[config.mk]
export PLATFORM = ihp-sg13g2
export DESIGN_NAME = irq_aggregator
export DESIGN_NICKNAME = d
export VERILOG_FILES = /design/src/rtl/irq_aggregator.sv
export SDC_FILE = /design/constraint.sdc
export NUM_CORES = 1
export LEC_CHECK = 0
export BUFFER_PORTS_ARGS = -buffer_cell sg13g2_buf_2
export CORE_AREA = 24 24 87 90
export DETAILED_ROUTE_END_ITERATION = 7
export DIE_AREA = 0 0 111 114
export PLACE_DENSITY_LB_ADDON = 0.3
export SYNTH_ARGS = -nofsm -noshare
export SYNTH_HDL_FRONTEND = slang
export SYNTH_SLANG_ARGS = --single-unit
[constraint.sdc]
create_clock -name clk -period 1.82 [get_ports clk]
set_input_delay 0.091 -clock clk [delete_from_list [all_inputs] [get_ports clk]]
set_output_delay 0.091 -clock clk [all_outputs]
set_load 0.1 [all_outputs]
[src/rtl/irq_aggregator.sv]
// irq_aggregator: latches NUM_SRC interrupt sources into pending bits, applies a
// per-source mask and drives a registered irq plus the lowest-index active source.
// Optional macro IRQ_AGGR_SYNC_EN: when defined, every source passes through a
// two-flop synchronizer before edge/level detection (source->irq latency 4 cycles
// instead of 2; ack and mask latency are unaffected).
module irq_aggregator #(
   parameter int NUM_SRC = 8,
   parameter int ID_W    = (NUM_SRC > 1) ? $clog2(NUM_SRC) : 1
) (
   input  logic               clk,
   input  logic               rst,
   input  logic [NUM_SRC-1:0] src_i,
   input  logic [NUM_SRC-1:0] edge_sel,
   input  logic [NUM_SRC-1:0] mask,
   input  logic               ack,
   input  logic [ID_W-1:0]    ack_id,
   output logic [NUM_SRC-1:0] pending_o,
   output logic               irq,
   output logic [ID_W-1:0]    irq_id
);

   // Source as seen by the detection logic (raw or synchronized)
   logic [NUM_SRC-1:0] src_s;

   // Previous-cycle copy of src_s, used for rising-edge detection
   logic [NUM_SRC-1:0] src_q;
   logic [NUM_SRC-1:0] src_d;

   // Pending register and its next value
   logic [NUM_SRC-1:0] pending_q;
   logic [NUM_SRC-1:0] pending_d;

   // Per-bit set/clear terms and the unmasked-pending view
   logic [NUM_SRC-1:0] set_vec;
   logic [NUM_SRC-1:0] clear_vec;
   logic [NUM_SRC-1:0] active_vec;

   // Zero-extended ack index so out-of-range ids simply never match a source
   logic [31:0]        ack_id_ext;

   // Registered request outputs
   logic               irq_q;
   logic               irq_d;
   logic [ID_W-1:0]    irq_id_q;
   logic [ID_W-1:0]    irq_id_d;

`ifdef IRQ_AGGR_SYNC_EN
   logic [NUM_SRC-1:0] sync1_q;
   logic [NUM_SRC-1:0] sync1_d;
   logic [NUM_SRC-1:0] sync2_q;
   logic [NUM_SRC-1:0] sync2_d;

   // Synchronizer chain inputs: raw source into stage 1, stage 1 into stage 2
   always_comb begin
      sync1_d = src_i;
      sync2_d = sync1_q;
   end

   // Two-flop synchronizer; cleared on reset so a source high across reset
   // release is seen as a fresh rising edge
   always_ff @(posedge clk) begin
      if (rst) begin
         sync1_q <= '0;
         sync2_q <= '0;
      end else begin
         sync1_q <= sync1_d;
         sync2_q <= sync2_d;
      end
   end

   assign src_s = sync2_q;
`else
   assign src_s = src_i;
`endif

   assign ack_id_ext = 32'(ack_id);

   // Edge history simply tracks the sampled source one cycle behind
   always_comb begin
      src_d = src_s;
   end

   // Per-source set (edge or level) and clear (matching ack) terms
   always_comb begin
      set_vec   = '0;
      clear_vec = '0;
      for (int i = 0; i < NUM_SRC; i++) begin
         if (edge_sel[i]) begin
            set_vec[i] = src_s[i] & ~src_q[i];
         end else begin
            set_vec[i] = src_s[i];
         end
         clear_vec[i] = ack & (ack_id_ext == 32'(i));
      end
   end

   // Pending update: a same-cycle set beats the clear, so a still-high level
   // source or a fresh edge re-pends without a gap
   always_comb begin
      pending_d = set_vec | (pending_q & ~clear_vec);
   end

   // Request generation: any unmasked pending bit raises irq, and the id is the
   // lowest such index; with nothing active the last id is kept
   always_comb begin
      active_vec = pending_q & ~mask;
      irq_d      = |active_vec;
      irq_id_d   = irq_id_q;
      for (int i = NUM_SRC - 1; i >= 0; i--) begin
         if (active_vec[i]) begin
            irq_id_d = ID_W'(i);
         end
      end
   end

   // State registers with synchronous reset discarding in-flight sources and acks
   always_ff @(posedge clk) begin
      if (rst) begin
         src_q     <= '0;
         pending_q <= '0;
         irq_q     <= 1'b0;
         irq_id_q  <= '0;
      end else begin
         src_q     <= src_d;
         pending_q <= pending_d;
         irq_q     <= irq_d;
         irq_id_q  <= irq_id_d;
      end
   end

   assign pending_o = pending_q;
   assign irq       = irq_q;
   assign irq_id    = irq_id_q;

endmodule

==> run summary, run 1 <==
Worst hold path type = in2reg
Status = completed
Pwr Density = 431.3 nW/um^2
RSZ-0062 raised after global routing = no
Fillers = 224
Total track usage = 4.314%
Worst skew pair latency = 0.19 ns
Final setup fails = 0
Cell Rows = 16
Ant diodes = 0
Setup WS post-layout = 0.9914 ns
Initial Util = 43.42%
Least-Margin Pin Slew = 0.2254 ns
Final Slew Violations = 0
Via density = 4.876
Syn. warnings = 1
Final Critical Period = 0.8286 ns
Slew HR = 91.01%
Max cap viols = 0
Metal4 usage = 0%
GP Congestion = 0.5172
Core area = 3803 um^2
First-pass GRT wire length = 5601 um
CP Data Required Time = 1.88 ns
Worst Setup Start Kind = flop
FF-to-FF path depth = 4
Die area = 12,650 um^2
Cts repair resizes = 0
Pre-CTS WS = 1.012 ns
Metal2 Usage GRT = 11.30%
Unique masters post-synth = 20
H-tree Lvls = 2
Chip height = 114 um
DRC viols = 0
Layout Skew = 0.004776 ns
Fraction of layout cells with a size suffix above 1 = 30.43%
Iter 0 DRT Violations = 59
Num CTS Buffers = 5
Worst endpoint data arrival time = 0.89 ns
Hold buffers post-CTS = 0
Fmax = 1207 MHz
Metal3 GRT Util = 6.593%
CTS max path bufs = 2
Postcts setup bufs = 0
Die W = 111 um
Post-layout instance area = 2206 um^2
Antenna violations before repair = 0
DP HPWL = 3191 um
Antenna Violating Nets Remaining = 0
Routed WL = 3661 um
CTS Sinks = 20
Leak pwr = 108.1 nW
Post-synthesis register bit count = 20
Clock Tree Root = buf_2
Primary FF master, synth = dfrbpq_1
# Taps = 0
Nets@finish = 193
Worst setup path class = reg2reg
Worst setup EP type = flop
WL per Instance = 22.74 um
Vias in the first global route = 843
Busiest grt layer = Metal2
Number of buffers added on ports = 41
Drt pass-1 iters = 4
Layout overhead on the synthesized area = 33.63%
Hold Violations, Final = 0
Max-fanout violation count = 0
Final setup TNS = 0 ns
Post-Syn Area = 1651 um^2
Sequential cell area fraction in the yosys report = 59.34%
VDD IR-drop max = 3324 uV
Largest net degree at the start of global routing = 9
CTS clk-pin slew, worst paths = 0.06 ns
Mean post-synth cell area = 17.20 um^2
Num ports = 42
CTS tree = done
Tcrit/Tclk final = 45.52%
Post-Synthesis Cells = 96
Hold path depth = 2
Placed Area = 2161 um^2
Worst Path Max Fanout = 4
Vias = 785
Total gr overflow = 0
==> routing by layer <==
metal / part of all wire (%) / wire length, um
Metal5: 0 / 0
Metal4: 0.76 / 28
Metal3: 43 / 1557
Metal2: 57 / 2075
==> power by group <==
part | internal, W | total, W | switching (W)
clock network | 0.0000547 | 0.000145 | 0.0000898
logic | 0.0000524 | 0.000173 | 0.000120
registers | 0.000624 | 0.000634 | 0.0000108
==> worst max-delay path, stage by stage, from the launching register on <==
cell and delay (ns):
dfrbpq_1 0.21, nand2b_1 0.06, nand4_1 0.18, nor3_2 0.15, a221oi_1 0.10
==> cell families (layout without fill, tap and decap cells) <==
kind of cell,Yosys count,in the layout,share of synthesized area [%]
simple gates,49,49,26.26
compound gates,21,21,12.08
flops,20,20,59.34
buf+inv,5,51,1.868
other cells,1,20,0.4396
==> through the flow <==
stage / utilization, % / power (W) / hold WS, ns / std cells
after global routing: 58.02 / 0.0009916 / 0.02895 / 161
after floorplan: - / 0.0007643 / 0.1811 / 115
after CTS: 58.02 / 0.0009576 / 0.04119 / 161
after detailed placement: 56.82 / 0.0008166 / 0.2450 / 156
after global placement: 56.82 / 0.0008135 / 0.2384 / 156
final: 58.02 / 0.0009516 / 0.04119 / 161
==> synth_stat cells, drive strengths merged, types with 2 or more instances <==
library cell  count  share of area (%)
nand2            18                7.9
o21ai             9                4.9
inv               3               0.99
or2               2                1.1
a22oi             2                1.3
nand2b           11                6.7
a21oi             9                4.9
nor3              2                1.5
nor2b            10                5.5
dfrbpq           20                 59
buf               2               0.88
nor2              2               0.88
==> sequential cells by signal (all words and copies together), names as in the netlist <==
register / flops
irq: 1
irq_id: 3
src_q: 8
pending_o: 8
==> area by class of cell <==
| class | count | area [um^2] | share of cell area [%] |
|---|---|---|---|
| clock buffers | 5 | 45.36 | 2.056 |
| flip-flops and latches | 20 | 979.8 | 44.41 |
| tie cells | 20 | 145.2 | 6.579 |
| inverters | 3 | 16.33 | 0.7401 |
| multi-input cells | 70 | 633.2 | 28.70 |
| repair buffers | 43 | 386.5 | 17.52 |
==> worst paths after layout <==
| check | endpoint | from | slack, ns |
|---|---|---|---|
| setup / recovery | irq_id[0] | pending_o[4] | 0.99 |
| hold reg to reg | irq_id[0] | irq_id[0] | 0.31 |
| setup reg to reg | irq_id[0] | pending_o[4] | 0.99 |
| hold / removal | src_q[4] | rst | 0.04 |
==> cells in the final DEF, fill, tap and decap left out, drive strengths merged <==
cell type and count:
a21oi 9, a221oi 1, a22oi 2, and2 1, buf 48, dfrbpq 20
inv 3, nand2 18, nand2b 11, nand3b 1, nand4 1, nor2 2
nor2b 10, nor3 2, nor4 1, o21ai 9, or2 2, tiehi 20
Power figures use the tool's default switching activity.
==> run 2, diff against run 1 <==
- clock period: 1.82 -> 0.8 ns (I/O delays scaled with it)
==> run 2 against run 1 <==
  * Clock power grew to 2.8 times the previous value
  * Hold slack better by 0.016 ns
  * Non-clock buffer count rose by 10
  * Global-route usage grew 0.36 points
  * Sequential power increased by 130%
  * Register-to-register slack worse by 0.99 ns
  * Sequential cell count stayed put
  * Via count grew 10%
  * Die area unchanged
  * Wire length rose by 11%
  * Total power increased by 140%
  * Largest power group unchanged
==> run summary, run 2 (synthesis gave the netlist of run 1 again) <==
Worst Setup Start Kind = flop
Nets@finish = 203
Pwr Density = 944.1 nW/um^2
Die area = 12,650 um^2
Antenna Violating Nets Remaining = 0
Via density = 4.971
Iter 0 DRT Violations = 78
Metal2 wire length = 2352 um
Worst hold path type = in2reg
RSZ-0062 raised after global routing = yes
Finished Core Util = 63.60%
Worst setup EP type = flop
Antenna violations before repair = 0
Largest net degree at the start of global routing = 9
Worst skew pair latency = 0.20 ns
Hold path depth = 3
Max cap viols = 0
Most frequent cells in the layout = buf_2 (47), tiehi (20), nand2_1 (18)
Vias in the first global route = 933
Layout overhead on the synthesized area = 46.48%
Status = completed
WL per Instance = 23.25 um
Slew HR = 90.96%
Least-Margin Pin Slew = 0.2268 ns
Drt pass-1 iters = 4
Routed WL = 4046 um
VDD IR-drop max = 7679 uV
Die W = 111 um
Initial Util = 43.42%
FF-to-FF path depth = 4
Final Slew Violations = 0
CTS Sinks = 20
Num CTS Buffers = 5
Routed wl Metal4 = 73 um
Most common cell after layout, fill and taps aside = buf_2
Clock Tree Root = buf_2
Total track usage = 4.675%
First-pass GRT wire length = 6069 um
Vias = 865
GP Congestion = 0.5211
Dpl cells = 156
Max-fanout violation count = 0
Cell Rows = 16
Worst Path Max Fanout = 4
Worst setup path class = reg2reg
Fillers = 199
Chip height = 114 um
CP Data Required Time = 0.88 ns
Final Critical Period = 0.7951 ns
Hold Violations, Final = 0
DP HPWL = 3337 um
Leak pwr = 101.2 nW
Num ports = 42
Fmax = 1258 MHz
Total gr overflow = 0
Tcrit/Tclk final = 99.39%
Number of buffers added on ports = 41
CTS max path bufs = 2
Worst endpoint data arrival time = 0.87 ns
# Taps = 0
Total Power = 0.002283 W
CTS clk-pin slew, worst paths = 0.07 ns
Ant diodes = 0
Layout Skew = 0.005161 ns
DRC viols = 0
Core area = 3803 um^2
Fraction of layout cells with a size suffix above 1 = 35.63%
CTS tree = done
Fin cells = 174
Final setup fails = 0
Final setup TNS = 0 ns
Metal3 WL post-DR = 1620 um
H-tree Lvls = 2
run 2: critical path, stage by stage (launching register included):
cell and delay [ns]:
dfrbpq_2 0.21, nand2b_1 0.06, nand4_1 0.18, nor3_2 0.13, a221oi_1 0.10
run 2: path summary, 6_finish.rpt:
check,from,to,slack [ns]
setup reg to reg,pending_o[4],irq_id[0],0.005
hold reg to reg,irq_id[0],irq_id[0],0.32
setup / recovery,pending_o[4],irq_id[0],0.005
hold / removal,mask[0],irq,0.06
run 2: timing repair:
item	in CTS	in global routing
gates resized for setup	0	2
hold endpoints to repair	9	0
setup endpoints to repair	0	2
setup buffers	0	1
hold buffers	9	0
run 2: area by class of cell:
cell class                      count  area, um^2  area share, %
Timing Repair Buffer               53       542.5          22.43
Sequential cell                    20       997.9          41.26
Tie cell                           20       145.2          6.001
Inverter                            3       16.33         0.6752
Clock buffer                        8       67.13          2.776
Multi-Input combinational cell     70       649.6          26.86
run 2: metrics by stage:
stage | setup WS (ns) | instance area, um^2 | hold slack [ns]
2_1_floorplan | -0.07283 | 1807 | 0.1301
4_1_cts | 0.007260 | 2393 | 0.05215
3_5_place_dp | 0.01537 | 2179 | 0.2029
6_report | 0.004871 | 2419 | 0.05709
3_3_place_gp | 0.07808 | 2179 | 0.2004
5_1_grt | -0.05452 | 2419 | 0.04600
run 2: routing by layer:
layer / share of wire [%] / up-vias / GRT usage, %
Metal1: - / 467 / -
Metal2: 58 / 382 / 12.88
Metal3: 40 / 16 / 6.678
Metal4: 1.8 / 0 / 0
Metal5: 0 / - / 0
run 2: where the power goes:
part | switching (W) | internal, W
logic | 0.000285 | 0.000146
clock network | 0.000232 | 0.000166
registers | 0.0000245 | 0.00143
total | 0.000541 | 0.00174
==> run 3, diff against run 2 <==
- CTS_BUF_LIST: default -> sg13g2_buf_4
==> run 3 against run 2 <==
  * Cell area fell by 1.1%
  * Critical path depth unchanged
  * Sequential share of layout area is 0.47 points higher
  * Highest routed layer unchanged
  * Hold slack got worse by 0.051 ns
  * Total power rose by 3.3%
  * Clock power increased by 19%
  * Global-route usage is essentially flat
  * Critical path type unchanged
  * Sequential power barely moved
  * Via count down 1.7%
  * Sequential cell count did not move
  * Setup slack gained 0.022 ns
==> run summary, run 3 (synthesis gave the netlist of run 1 again) <==
Status = completed
Worst hold path type = in2reg
Antenna Violating Nets Remaining = 0
Total track usage = 4.626%
RSZ-0062 raised after global routing = yes
Fraction of layout cells with a size suffix above 1 = 36.26%
Most common cell after layout, fill and taps aside = buf_2
Layout Skew = 0.003619 ns
CTS tree = done
Max cap viols = 0
CTS max path bufs = 2
Pre-CTS WS = 0.01537 ns
Metal3 WL post-DR = 1606 um
Register area = 997.9 um^2
Layout overhead on the synthesized area = 44.84%
Least-Margin Pin Slew = 0.2268 ns
Iter 0 DRT Violations = 69
Tcrit/Tclk final = 96.67%
GP Congestion = 0.5211
Fmax = 1293 MHz
Max-fanout violation count = 0
Worst Path Max Fanout = 4
Die W = 111 um
CTS Sinks = 20
DP HPWL = 3337 um
Worst Setup Start Kind = flop
Antenna violations before repair = 0
Number of buffers added on ports = 41
Hold Violations, Final = 0
Pwr Density = 986.4 nW/um^2
Routed wl Metal4 = 53 um
Num CTS Buffers = 5
DRC viols = 0
R2r setup slk = 0.03 ns
Worst skew pair latency = 0.19 ns
Fillers = 202
Die area = 12,650 um^2
Total gr overflow = 0
Largest net degree at the start of global routing = 9
Metal2 wire length = 2351 um
Via density = 4.971
Drt pass-1 iters = 4
First-pass GRT wire length = 5990 um
Placed Area = 2179 um^2
WL per Instance = 23.46 um
Ant diodes = 0
Routed WL = 4012 um
Worst endpoint data arrival time = 0.84 ns
Final hold slack = 0.005624 ns
Initial Util = 43.42%
Nets@finish = 200
Total Power = 0.002359 W
Slew HR = 90.96%
Multi-input gate area = 649.6 um^2
Finished Core Util = 62.88%
Core area = 3803 um^2
Final Slew Violations = 0
CP Data Required Time = 0.86 ns
Vias in the first global route = 904
Vias = 850
Worst setup path class = reg2reg
Final setup fails = 0
H-tree Lvls = 2
CTS clk-pin slew, worst paths = 0.04 ns
Most frequent cells in the layout = buf_2 (42), tiehi (20), nand2_1 (18)
Worst setup EP type = flop
Clock Tree Root = buf_4
# Taps = 0
Max Used Layer = Metal4
VDD IR-drop max = 6612 uV
Post-layout instance area = 2391 um^2
Chip height = 114 um
Setup WS post-layout = 0.02666 ns
Num ports = 42
Final Critical Period = 0.7733 ns
Leak pwr = 102.2 nW
Cell Rows = 16
==> run 3: worst paths after layout <==
| check | end | startpoint | cells past startpoint |
|---|---|---|---|
| hold reg to reg | irq_id[0] | irq_id[0] | 2 |
| hold / removal | pending_o[4] | rst | 2 |
| setup / recovery | irq_id[0] | pending_o[4] | 4 |
| setup reg to reg | irq_id[0] | pending_o[4] | 4 |
==> run 3: per-layer routing <==
| metal | vias to the layer above | GRT usage, % |
|---|---|---|
| Metal1 | 464 | - |
| Metal2 | 370 | 12.80 |
| Metal3 | 16 | 6.564 |
| Metal4 | 0 | 0 |
| Metal5 | - | 0 |
==> run 3: final cells by class <==
cell class / count / area share (%)
Clock inverter: 3 / 0.6829
Multi-Input combinational cell: 70 / 27.16
Tie cell: 20 / 6.070
Inverter: 3 / 0.6829
Clock buffer: 5 / 3.035
Sequential cell: 20 / 41.73
Timing Repair Buffer: 50 / 20.64
==> run 3: report_power, final <==
| group | total (W) | switching [W] | internal [W] |
|---|---|---|---|
| Clock | 0.000476 | 0.000234 | 0.000241 |
| Combinational | 0.000421 | 0.000283 | 0.000138 |
| Sequential | 0.00146 | 0.0000247 | 0.00144 |
==> run 3: critical path, cell delays in order (launching register included) <==
cell	delay, ns
dfrbpq_2	0.20
nand2b_1	0.05
nand4_1	0.16
nor3_2	0.13
a221oi_1	0.10
==> run 3: timing repair <==
action | in CTS | in global routing
endpoints found under the setup margin | 0 | 2
setup buffers | 0 | 1
hold endpoints to repair | 2 | 4
hold buffers | 2 | 4
resized for setup | 0 | 2
==> run 3: stage by stage <==
step	instances	setup TNS, ns
floorplan	115	-0.1128
global placement	156	0
detailed placement	156	0
CTS	166	0
global route	171	-0.07543
finish	171	0
